File: src/rtl/step_counter.sv
// Registered up/down counter over 0..LIMIT with a programmable step, synchronous
// clear/load, and a wrap/saturate overflow mode.
module step_counter #(
    parameter int N        = 4,
    parameter int LIMIT    = 2**N - 1,
    parameter bit SATURATE = 1'b0
) (
    input  logic         clk,
    input  logic         rst_n,
    input  logic         clr,
    input  logic         load,
    input  logic [N-1:0] din,
    input  logic         en,
    input  logic         up,
    input  logic [N-1:0] step,
    output logic [N-1:0] count,
    output logic         wrap,
    output logic         at_max,
    output logic         at_zero
);

    localparam logic [N:0]   LIM_X = (N+1)'(LIMIT);
    localparam logic [N:0]   MOD_X = (N+1)'(LIMIT + 1);
    localparam logic [N-1:0] LIM_N = N'(LIMIT);

    logic [N-1:0] count_r;
    logic         wrap_r;
    logic [N-1:0] step_s;
    logic [N:0]   sum_s;
    logic [N-1:0] next_s;
    logic         ovf_s;

    // Next count and overflow flag for an enabled step; sums kept N+1 bits wide.
    always_comb begin
        step_s = ({1'b0, step} > LIM_X) ? LIM_N : step;
        sum_s  = {1'b0, count_r} + {1'b0, step_s};
        next_s = count_r;
        ovf_s  = 1'b0;
        if (up) begin
            if (sum_s > LIM_X) begin
                ovf_s = 1'b1;
                if (SATURATE) begin
                    next_s = LIM_N;
                end else begin
                    next_s = N'(sum_s - MOD_X);
                end
            end else begin
                next_s = sum_s[N-1:0];
            end
        end else begin
            if (step_s <= count_r) begin
                next_s = count_r - step_s;
            end else begin
                ovf_s = 1'b1;
                if (SATURATE) begin
                    next_s = {N{1'b0}};
                end else begin
                    next_s = N'({1'b0, count_r} + MOD_X - {1'b0, step_s});
                end
            end
        end
    end

    // Count and wrap-pulse registers: clr > load > en > hold.
    always_ff @(posedge clk or negedge rst_n) begin
        if (!rst_n) begin
            count_r <= {N{1'b0}};
            wrap_r  <= 1'b0;
        end else if (clr) begin
            count_r <= {N{1'b0}};
            wrap_r  <= 1'b0;
        end else if (load) begin
            count_r <= ({1'b0, din} > LIM_X) ? LIM_N : din;
            wrap_r  <= 1'b0;
        end else if (en) begin
            count_r <= next_s;
            wrap_r  <= ovf_s;
        end else begin
            count_r <= count_r;
            wrap_r  <= 1'b0;
        end
    end

    assign count   = count_r;
    assign wrap    = wrap_r;
    assign at_max  = (count_r == LIM_N);
    assign at_zero = (count_r == {N{1'b0}});

endmodule

File: config.mk
export PLATFORM = asap7
export DESIGN_NAME = step_counter
export DESIGN_NICKNAME = d
export VERILOG_FILES = /design/src/rtl/step_counter.sv
export SDC_FILE = /design/constraint.sdc
export NUM_CORES = 1
export LEC_CHECK = 0
export ABC_CLOCK_PERIOD_IN_PS = 544
export CAP_MARGIN = 40
export CORE_AREA = 1.2 1.2 5.3 5.5
export CORNER = TC
export DETAILED_ROUTE_END_ITERATION = 6
export DIE_AREA = 0 0 6.5 6.7
export DONT_BUFFER_PORTS = 1
export PLACE_DENSITY = 0.8
export SLEW_MARGIN = 0
export SYNTH_ARGS = -nofsm -noshare
export SYNTH_HDL_FRONTEND = slang
export SYNTH_SLANG_ARGS = --single-unit
File: constraint.sdc
# times in ps, capacitances in fF
create_clock -name clk -period 544 [get_ports clk]
set_input_delay 54.4 -clock clk [delete_from_list [all_inputs] [get_ports clk]]
set_output_delay 54.4 -clock clk [all_outputs]
set_load 5 [all_outputs]
==> impl_metrics.json, run 1 <==
{
  "outcome": "finished clean",
  "coreArea_um2": 16.40,
  "critPathKind": "flip-flop to flip-flop",
  "drt_iter0_drc": 10,
  "drt_pass1_iterations": 2,
  "fin_ws_ps": 184.9,
  "dieHeight_um": 6.700,
  "n_antenna_cell": 0,
  "synth_seq_area_share_pct": 22.69,
  "gp_congestion": 0.4554,
  "slew_headroom_pct": 67.94,
  "drive_gt1_share_pct": 45.33,
  "stdcell_count": 105,
  "syn_avg_cell_area_um2": 0.1211,
  "ir_drop_v": 0.0009431,
  "fillers": 88,
  "rsz0062_at_grt": "no",
  "synthCells": 69,
  "hold_viol_final": 0,
  "syn_to_final_growth_pct": 13.44,
  "overflow": 0,
  "hold_slack_ps": 10.16,
  "required_ps": 574,
  "total_power_mw": 0.04121,
  "grt.total_usage_pct": 5.136,
  "wl_per_cell_um": 1.495,
  "num_rows": 15,
  "cts.clk_slew.worst_paths_ps": 12,
  "clock_skew_ps": 1.968,
  "design_area_um2": 9.477,
  "die_w_um": 6.500,
  "pre_cts_ws_ps": 184.4,
  "cts.sinks": 5,
  "grt_pass1_vias": 589,
  "ctsResizeCount": 0,
  "synth-seq-cells": 5,
  "numCtsBuffers": 3,
  "worst_pin_slew_ps": 102.6,
  "viasPerCell": 5.676,
  "grt_pass1_wl_um": 270,
  "crit_path_end_kind": "flip-flop",
  "p_leak_nw": 6.125,
  "fin_crit_ps": 359.1,
  "io_pins": 21,
  "clockBufferDepth": 2,
  "postRouteAntennaNets": 0,
  "grt_max_degree": 9,
  "hold_class": "input port to async pin",
  "port_buffers": 0,
  "drv_slew": 0,
  "final_util_pct": 57.78,
  "maxCapViolations": 0,
  "start_kind": "flip-flop",
  "tns_ps": 0,
  "drt_drc_violations_left": 0,
  "cp_max_fo": 7,
  "cts_tree": "done",
  "synth_area_um2": 8.354,
  "fmax_ghz": 2.785,
  "die-area_um2": 43.55,
  "yosys_warnings": 1,
  "drt_wl_total_um": 157,
  "start_util_pct": 50.93,
  "place_inst": 100,
  "placed_area_um2": 9.113,
  "period_share_pct": 66.00,
  "power_density_mw_per_mm2": 4349,
  "setup_violations": 0,
  "fin_nets": 92,
  "htree_levels": 1,
  "dr_total_vias": 596,
  "dp_hpwl_um": 133.7,
  "cp.arrival_ps": 389,
  "clkLatencyLatePin_ps": 36,
  "ys_types": 29,
  "cts_root_buf": "BUFx2"
}
[worst paths after layout]
kind | startpoint | endpoint | slack, ps | cells after the start
min in group clk | clr | count[3]$_DFFE_PN0P_ | 25 | 2
max reg2reg | count[0]$_DFFE_PN0P_ | count[2]$_DFFE_PN0P_ | 185 | 9
min | rst_n | count[3]$_DFFE_PN0P_ | 10 | 1
min reg2reg | count[3]$_DFFE_PN0P_ | count[3]$_DFFE_PN0P_ | 107 | 3
max | count[0]$_DFFE_PN0P_ | count[2]$_DFFE_PN0P_ | 185 | 9
max in group asynchronous | rst_n | wrap$_DFF_PN0_ | 518 | 1
[layer usage]
| metal | up-vias | global-route usage, % | wire (µm) |
|---|---|---|---|
| M7 | - | 0 | 0 |
| M6 | 0 | 0 | 0 |
| M5 | 0 | 2.675 | 15 |
| M4 | 17 | 2.910 | 14 |
| M3 | 42 | 10.67 | 78 |
| M2 | 305 | 8.981 | 49 |
| M1 | 232 | - | - |
[what timing repair did]
item                      4_1_cts  5_1_grt
setup buffers                   0        0
hold endpoints to repair        5        0
hold buffers                    1        0
[placed cells by master, fill, tap and decap left out, types with 2 or more instances in the layout]
master and count:
AND2x2 5, AO21x1 6, BUFx2 5, DFFASRHQNx1 5, FAx1 2, INVx1 11
MAJx2 4, NAND2x1 3, OA211x2 3, OA21x2 6, OR2x2 2, TIEHIx1 5
XNOR2x2 3
[flip-flops by register name, indices dropped and copies added (netlist names)]
| signal | count |
|---|---|
| count | 4 |
| wrap | 1 |
[cells in the mapped netlist]
library cell / number / share of area [%]
OA21x2: 6 / 7.3
AOI21x1: 1 / 1.4
MAJx2: 4 / 6.3
OR3x1: 1 / 1.0
TIEHIx1: 1 / 0.52
NAND2x1: 3 / 3.1
AO32x1: 1 / 1.4
AO222x2: 1 / 2.1
XOR2x2: 1 / 1.9
AND4x2: 1 / 1.4
XNOR2x2: 3 / 5.8
AOI221x1: 1 / 2.4
BUFx2: 2 / 1.7
AND3x1: 1 / 1.0
AO22x1: 1 / 1.6
OAI21x1: 1 / 1.4
OA211x2: 3 / 4.2
INVx5: 1 / 1.2
AND2x2: 5 / 5.2
DFFASRHQNx1: 5 / 23
XNOR2x1: 1 / 2.1
AO21x1: 6 / 6.3
INVx3: 1 / 0.87
NOR2x1: 1 / 1.0
OR4x2: 1 / 1.4
OR2x2: 2 / 2.1
BUFx6f: 1 / 1.7
INVx1: 11 / 5.8
FAx1: 2 / 4.9
[critical path: stages (launching register included)]
cell and delay [ps]:
DFFASRHQNx1 81, INVx1 45, NAND2x1 30, FAx1 29, AND2x2 32, AO21x1 23
XNOR2x2 28, AND2x2 20, XNOR2x2 34, OA211x2 31
[power breakdown]
part | switching [mW] | leakage (nW) | internal [mW]
Sequential | 0.00262 | 0.785 | 0.00876
Combinational | 0.00829 | 5.07 | 0.00981
Clock | 0.00439 | 0.273 | 0.00734
Total | 0.0153 | 6.13 | 0.0259
[cells by family (layout without fill, tap and decap cells)]
group | count (synthesis) | in the layout | share of synthesized area [%]
flops | 5 | 5 | 22.69
other cells | 1 | 5 | 0.5236
fa+ha+maj | 6 | 6 | 11.17
buf+inv | 16 | 18 | 11.34
compound gates | 21 | 21 | 28.10
simple gates | 15 | 15 | 16.40
xor+xnor | 5 | 5 | 9.773
[cell type report]
class                           count  area (µm²)  share of cell area [%]
Clock buffer                        4      0.2916                   3.077
Tap cell                           30      0.8748                   9.231
Multi-Input combinational cell     47       5.468                   57.69
Inverter                           13      0.6561                   6.923
Timing Repair Buffer                1     0.07290                  0.7692
Sequential cell                     5       1.895                   20.00
Tie cell                            5      0.2187                   2.308
Power figures use the tool's default switching activity.
==> run 2: changes to the inputs <==
--- a/config.mk
+++ b/config.mk
@@ -5,14 +5,14 @@
 export SDC_FILE = /design/constraint.sdc
 export NUM_CORES = 1
 export LEC_CHECK = 0
-export ABC_CLOCK_PERIOD_IN_PS = 544
+export ABC_CLOCK_PERIOD_IN_PS = 320
 export CAP_MARGIN = 40
 export CORE_AREA = 1.2 1.2 5.3 5.5
 export CORNER = TC
 export DETAILED_ROUTE_END_ITERATION = 6
 export DIE_AREA = 0 0 6.5 6.7
 export DONT_BUFFER_PORTS = 1
-export PLACE_DENSITY = 0.8
+export PLACE_DENSITY = 0.82
 export SLEW_MARGIN = 0
 export SYNTH_ARGS = -nofsm -noshare
 export SYNTH_HDL_FRONTEND = slang
==> constraint.sdc (replaced) <==
# times in ps, capacitances in fF
create_clock -name clk -period 320 [get_ports clk]
set_input_delay 32 -clock clk [delete_from_list [all_inputs] [get_ports clk]]
set_output_delay 32 -clock clk [all_outputs]
set_load 5 [all_outputs]
==> run 2 against run 1 <==
  * Critical path depth unchanged
  * Final cell count increased by 5.7%
  * Design area up 5.5%
  * Critical path type unchanged
  * Critical endpoint unchanged
  * Die area stayed put
  * Count of clock-buffer cells in the layout unchanged
  * Sequential power increased by 60%
  * Combinational power is 91% higher
  * Highest routed layer unchanged
  * Clock power increased by 71%
  * Register-to-register slack got worse by 170 ps
  * Sequential cell count is the same
  * Largest cell class unchanged
  * First-iteration DRC count increased to 3.0 times the previous value
  * Sequential share of layout area decreased by 1.0 points
==> impl_metrics.json, run 2 (synthesis gave the netlist of run 1 again) <==
{
  "outcome": "finished clean",
  "required_ps": 339,
  "wl_per_cell_um": 1.541,
  "critPathKind": "flip-flop to flip-flop",
  "cts.sinks": 5,
  "cts.clk_slew.worst_paths_ps": 12,
  "cts_root_buf": "BUFx2",
  "die-area_um2": 43.55,
  "critPathBufInv": 1,
  "setup_violations": 0,
  "grt.total_usage_pct": 5.377,
  "fmax_ghz": 3.308,
  "drt_iter0_drc": 30,
  "coreArea_um2": 16.40,
  "slew_headroom_pct": 74.31,
  "io_pins": 21,
  "fin_ws_ps": 17.66,
  "overflow": 0,
  "path_delay_family": "flip-flops",
  "num_rows": 15,
  "routed-wl-m4_um": 20,
  "most-common-layout-cells": "10 x INVx1, 6 x OA21x2, 6 x AO21x1, 6 x BUFx2",
  "syn_to_final_growth_pct": 19.73,
  "dr_total_vias": 635,
  "final_common_cell": "INVx1",
  "start_util_pct": 50.93,
  "fin_crit_ps": 302.3,
  "dp_hpwl_um": 149.6,
  "drv_slew": 0,
  "worst_pin_slew_ps": 82.21,
  "dieHeight_um": 6.700,
  "worstPathCellList": "INVx2 > NAND2x1 > FAx1 > AND2x2 > AO21x1 > XNOR2x2 > AND2x2 > XNOR2x2 > OA211x2",
  "period_share_pct": 94.48,
  "grt_pass1_wl_um": 285,
  "critPathSlowestCell": "DFFASRHQNx1",
  "hold_class": "input port to flip-flop",
  "die_w_um": 6.500,
  "final-seq-area_um2": 1.895,
  "grt_pass1_vias": 668,
  "hold_slack_ps": 3.070,
  "clockBufferDepth": 2,
  "clkLatencyLatePin_ps": 36,
  "cpPeakStageDelay_ps": 75,
  "drt_wl_total_um": 171,
  "wl_m3_um": 81,
  "multi_input_area_um2": 5.468,
  "maxCapViolations": 0,
  "n_antenna_cell": 0,
  "cp.arrival_ps": 322,
  "viasPerCell": 5.721,
  "highest_layer": "M5",
  "grt_max_degree": 9,
  "tns_ps": 0,
  "gp_congestion": 0.4514,
  "htree_levels": 1,
  "clock_skew_ps": 1.479,
  "fillers": 98,
  "postRouteAntennaNets": 0,
  "start_kind": "flip-flop",
  "crit_path_end_kind": "flip-flop",
  "cp_max_fo": 4,
  "m2Wirelength_um": 54,
  "largest_reg_flops": 4,
  "port_buffers": 0,
  "rsz0062_at_grt": "no",
  "drt_drc_violations_left": 0,
  "ir_drop_v": 0.001826,
  "cts_tree": "done",
  "numCtsBuffers": 3,
  "drt_pass1_iterations": 2,
  "drive_gt1_share_pct": 50.62,
  "pre_cts_ws_ps": 17.41,
  "fin_nets": 98,
  "power_density_mw_per_mm2": 7271,
  "p_leak_nw": 6.925,
  "hold_viol_final": 0
}
[run 2: path summary, 6_finish.rpt]
kind / from / depth (start not counted) / to / slack (ps)
min in group asynchronous: rst_n / 2 / count[0]$_DFFE_PN0P_ / 4
max in group asynchronous: rst_n / 2 / wrap$_DFF_PN0_ / 301
min: clr / 2 / count[3]$_DFFE_PN0P_ / 3
max reg2reg: count[0]$_DFFE_PN0P_ / 9 / count[2]$_DFFE_PN0P_ / 18
min reg2reg: count[3]$_DFFE_PN0P_ / 3 / count[3]$_DFFE_PN0P_ / 105
max: count[0]$_DFFE_PN0P_ / 9 / count[2]$_DFFE_PN0P_ / 18
[run 2: timing repair]
action	in CTS	in global routing
hold buffers	2	0
setup buffers	0	0
resized for setup	0	0
endpoints found under the hold margin	5	0
[run 2: metrics by stage]
stage / util (%) / cell area [µm²] / total power [mW] / std cells
3_3_place_gp: 58.31 / 9.564 / 0.05191 / 105
2_1_floorplan: - / 8.544 / 0.04975 / 73
3_5_place_dp: 58.31 / 9.564 / 0.05235 / 105
4_1_cts: 60.98 / 10.00 / 0.07299 / 111
5_1_grt: 60.98 / 10.00 / 0.07576 / 111
6_report: 60.98 / 10.00 / 0.07272 / 111
[run 2: final cells by class]
class	instances	share of cell area, %
multi-input combinational	47	54.66
sequential	5	18.95
tap	30	8.746
inverter	13	6.706
timing repair buffer	7	5.831
clock buffer	4	2.915
tie	5	2.187
[run 2: power by group]
part / total, mW / switching (mW) / internal (mW)
clock network: 0.0200 / 0.00751 / 0.0125
logic: 0.0345 / 0.0159 / 0.0186
registers: 0.0182 / 0.00335 / 0.0149
total: 0.0727 / 0.0267 / 0.0460
[run 2: per-layer routing]
layer  global-route usage, %  vias to the layer above
M4                     2.813                       17
M2                     9.421                      331
M7                         0                        -
M5                     2.881                        0
M3                     11.28                       43
M1                         -                      244
M6                         0                        0
==> run 3: changes to the inputs <==
--- a/config.mk
+++ b/config.mk
@@ -7,12 +7,12 @@
 export LEC_CHECK = 0
 export ABC_CLOCK_PERIOD_IN_PS = 320
 export CAP_MARGIN = 40
-export CORE_AREA = 1.2 1.2 5.3 5.5
+export CORE_AREA = 1.2 1.2 5.6 5.8
 export CORNER = TC
 export DETAILED_ROUTE_END_ITERATION = 6
-export DIE_AREA = 0 0 6.5 6.7
+export DIE_AREA = 0 0 6.8 7
 export DONT_BUFFER_PORTS = 1
-export PLACE_DENSITY = 0.82
+export PLACE_DENSITY = 0.74
 export SLEW_MARGIN = 0
 export SYNTH_ARGS = -nofsm -noshare
 export SYNTH_HDL_FRONTEND = slang
==> run 3 against run 2 <==
  * Setup slack worse by 4.7 ps
  * Clock power hardly changed
  * Final cell count is 0.90% higher
  * Clock skew is 0.26 ps higher
  * Count of clock-buffer cells in the layout stayed put
  * Worst hold slack worse by 0.27 ps
  * Register-to-register slack worse by 5 ps
  * Fmax is 1.5% lower
  * Die area is 9.3% higher
  * Non-clock buffer count is 1 lower
  * Critical endpoint unchanged
==> impl_metrics.json, run 3 (synthesis gave the netlist of run 1 again) <==
{
  "outcome": "finished clean",
  "numCtsBuffers": 3,
  "start_util_pct": 44.76,
  "grt_pass1_vias": 684,
  "rsz0062_at_grt": "no",
  "period_share_pct": 95.95,
  "final_common_cell": "INVx1",
  "drt_drc_violations_left": 0,
  "dieHeight_um": 7,
  "maxCapViolations": 0,
  "drive_gt1_share_pct": 50.00,
  "grt_max_degree": 9,
  "hold_slack_ps": 2.797,
  "clockBufferDepth": 2,
  "postRouteAntennaNets": 0,
  "stdcell_count": 112,
  "drt_wl_total_um": 165,
  "largest_reg_flops": 4,
  "cts_tree": "done",
  "grt.total_usage_pct": 4.714,
  "switching_share_pct": 37.04,
  "cts.clk_slew.worst_paths_ps": 12,
  "drv_slew": 0,
  "die_w_um": 6.800,
  "tns_ps": 0,
  "port_buffers": 0,
  "cts-hold-fix-buffers": 2,
  "drt_iter0_drc": 1,
  "viasPerCell": 5.830,
  "htree_levels": 1,
  "clkLatencyLatePin_ps": 36,
  "start_kind": "flip-flop",
  "r2r_cells": 9,
  "dr_total_vias": 653,
  "final_util_pct": 53.44,
  "timing.rr.end": "count[2]$_DFFE_PN0P_",
  "clock_skew_ps": 1.740,
  "p_leak_nw": 6.778,
  "wl_per_cell_um": 1.473,
  "most-common-layout-cells": "10 x INVx1, 6 x OA21x2, 6 x AO21x1, 6 x BUFx2",
  "fmax_ghz": 3.257,
  "cts_root_buf": "BUFx2",
  "timing.rr.start": "count[0]$_DFFE_PN0P_",
  "worst_pin_slew_ps": 74.52,
  "rrSetupSlack_ps": 13,
  "overflow": 0,
  "hold_viol_final": 0,
  "drt_pass1_iterations": 2,
  "io_pins": 21,
  "grt_pass1_wl_um": 277,
  "cp.arrival_ps": 326,
  "hold_class": "input port to flip-flop",
  "fillers": 112,
  "slew_headroom_pct": 76.71,
  "holdPathStages": 2,
  "fin_nets": 97,
  "required_ps": 339,
  "min_from": "clr",
  "switchingPower_mw": 0.02684,
  "setup_violations": 0,
  "sequentialPowerShare_pct": 25.0,
  "clkPwrFrac_pct": 27.8,
  "combPwrFrac_pct": 47.3,
  "cp_max_fo": 4,
  "die-area_um2": 47.60,
  "internal-power_mw": 0.04561,
  "whs_endpoint": "count[3]$_DFFE_PN0P_",
  "syn_to_final_growth_pct": 19.38,
  "fin_crit_ps": 307.0,
  "ir_drop_v": 0.001645,
  "power_density_mw_per_mm2": 7265,
  "dp_hpwl_um": 142.1,
  "coreArea_um2": 18.66,
  "cts.sinks": 5,
  "place_inst": 106,
  "gp_congestion": 0.4505,
  "num_rows": 16,
  "cts.repair_timing.setup_buffer_count": 0,
  "n_antenna_cell": 0,
  "critPathKind": "flip-flop to flip-flop",
  "ctsResizeCount": 0,
  "crit_path_end_kind": "flip-flop"
}
## run 3: routing by layer
metal	wire length (µm)	vias up	global-route usage (%)
M6	0	0	0
M2	47	345	7.951
M4	19	16	1.481
M5	19	0	4.263
M7	0	-	0
M1	-	242	-
M3	78	50	9.398
## run 3: worst max-delay path, cell delays in order (launching register included)
cell         delay (ps)
DFFASRHQNx1          73
INVx2                17
NAND2x1              13
FAx1                 32
AND2x2               31
AO21x1               17
XNOR2x2              35
AND2x2               19
XNOR2x2              27
OA211x2              24
## run 3: power by group through the flow
stage,registers (mW),clock network [mW],logic [mW]
global placement,0.0183,0,0.0334
floorplan,0.0179,0,0.0318
finish,0.0181,0.0201,0.0342
detailed placement,0.0184,0,0.0337
CTS,0.0181,0.0203,0.0345
global route,0.0183,0.0210,0.0359
## run 3: metrics by stage
stage | cell area [µm²] | setup WS, ps | total power, mW
finish | 9.973 | 12.95 | 0.07246
global route | 9.973 | 3.002 | 0.07520
CTS | 9.973 | 12.61 | 0.07291
detailed placement | 9.535 | 14.55 | 0.05204
global placement | 9.535 | 17.13 | 0.05175
floorplan | 8.544 | -3.505 | 0.04975
## run 3: how the worst max path moves through the flow
stage	cells after the start	to	start	slack, ps
3_5_place_dp	9	count[2]$_DFFE_PN0P_	count[0]$_DFFE_PN0P_	15
2_1_floorplan	9	count[2]$_DFFE_PN0P_	count[0]$_DFFE_PN0P_	-4
6_report	9	count[2]$_DFFE_PN0P_	count[0]$_DFFE_PN0P_	13
5_1_grt	9	count[2]$_DFFE_PN0P_	count[0]$_DFFE_PN0P_	3
3_3_place_gp	9	count[2]$_DFFE_PN0P_	count[0]$_DFFE_PN0P_	17
4_1_cts	9	count[2]$_DFFE_PN0P_	count[0]$_DFFE_PN0P_	13
## run 3: layout make-up
class                           instances  area (µm²)  share of cell area (%)
Clock buffer                            4      0.2916                   2.924
Inverter                               13      0.6707                   6.725
Multi-Input combinational cell         47       5.468                   54.82
Sequential cell                         5       1.895                   19.01
Tap cell                               32      0.9331                   9.357
Tie cell                                5      0.2187                   2.193
Timing Repair Buffer                    6      0.4957                   4.971
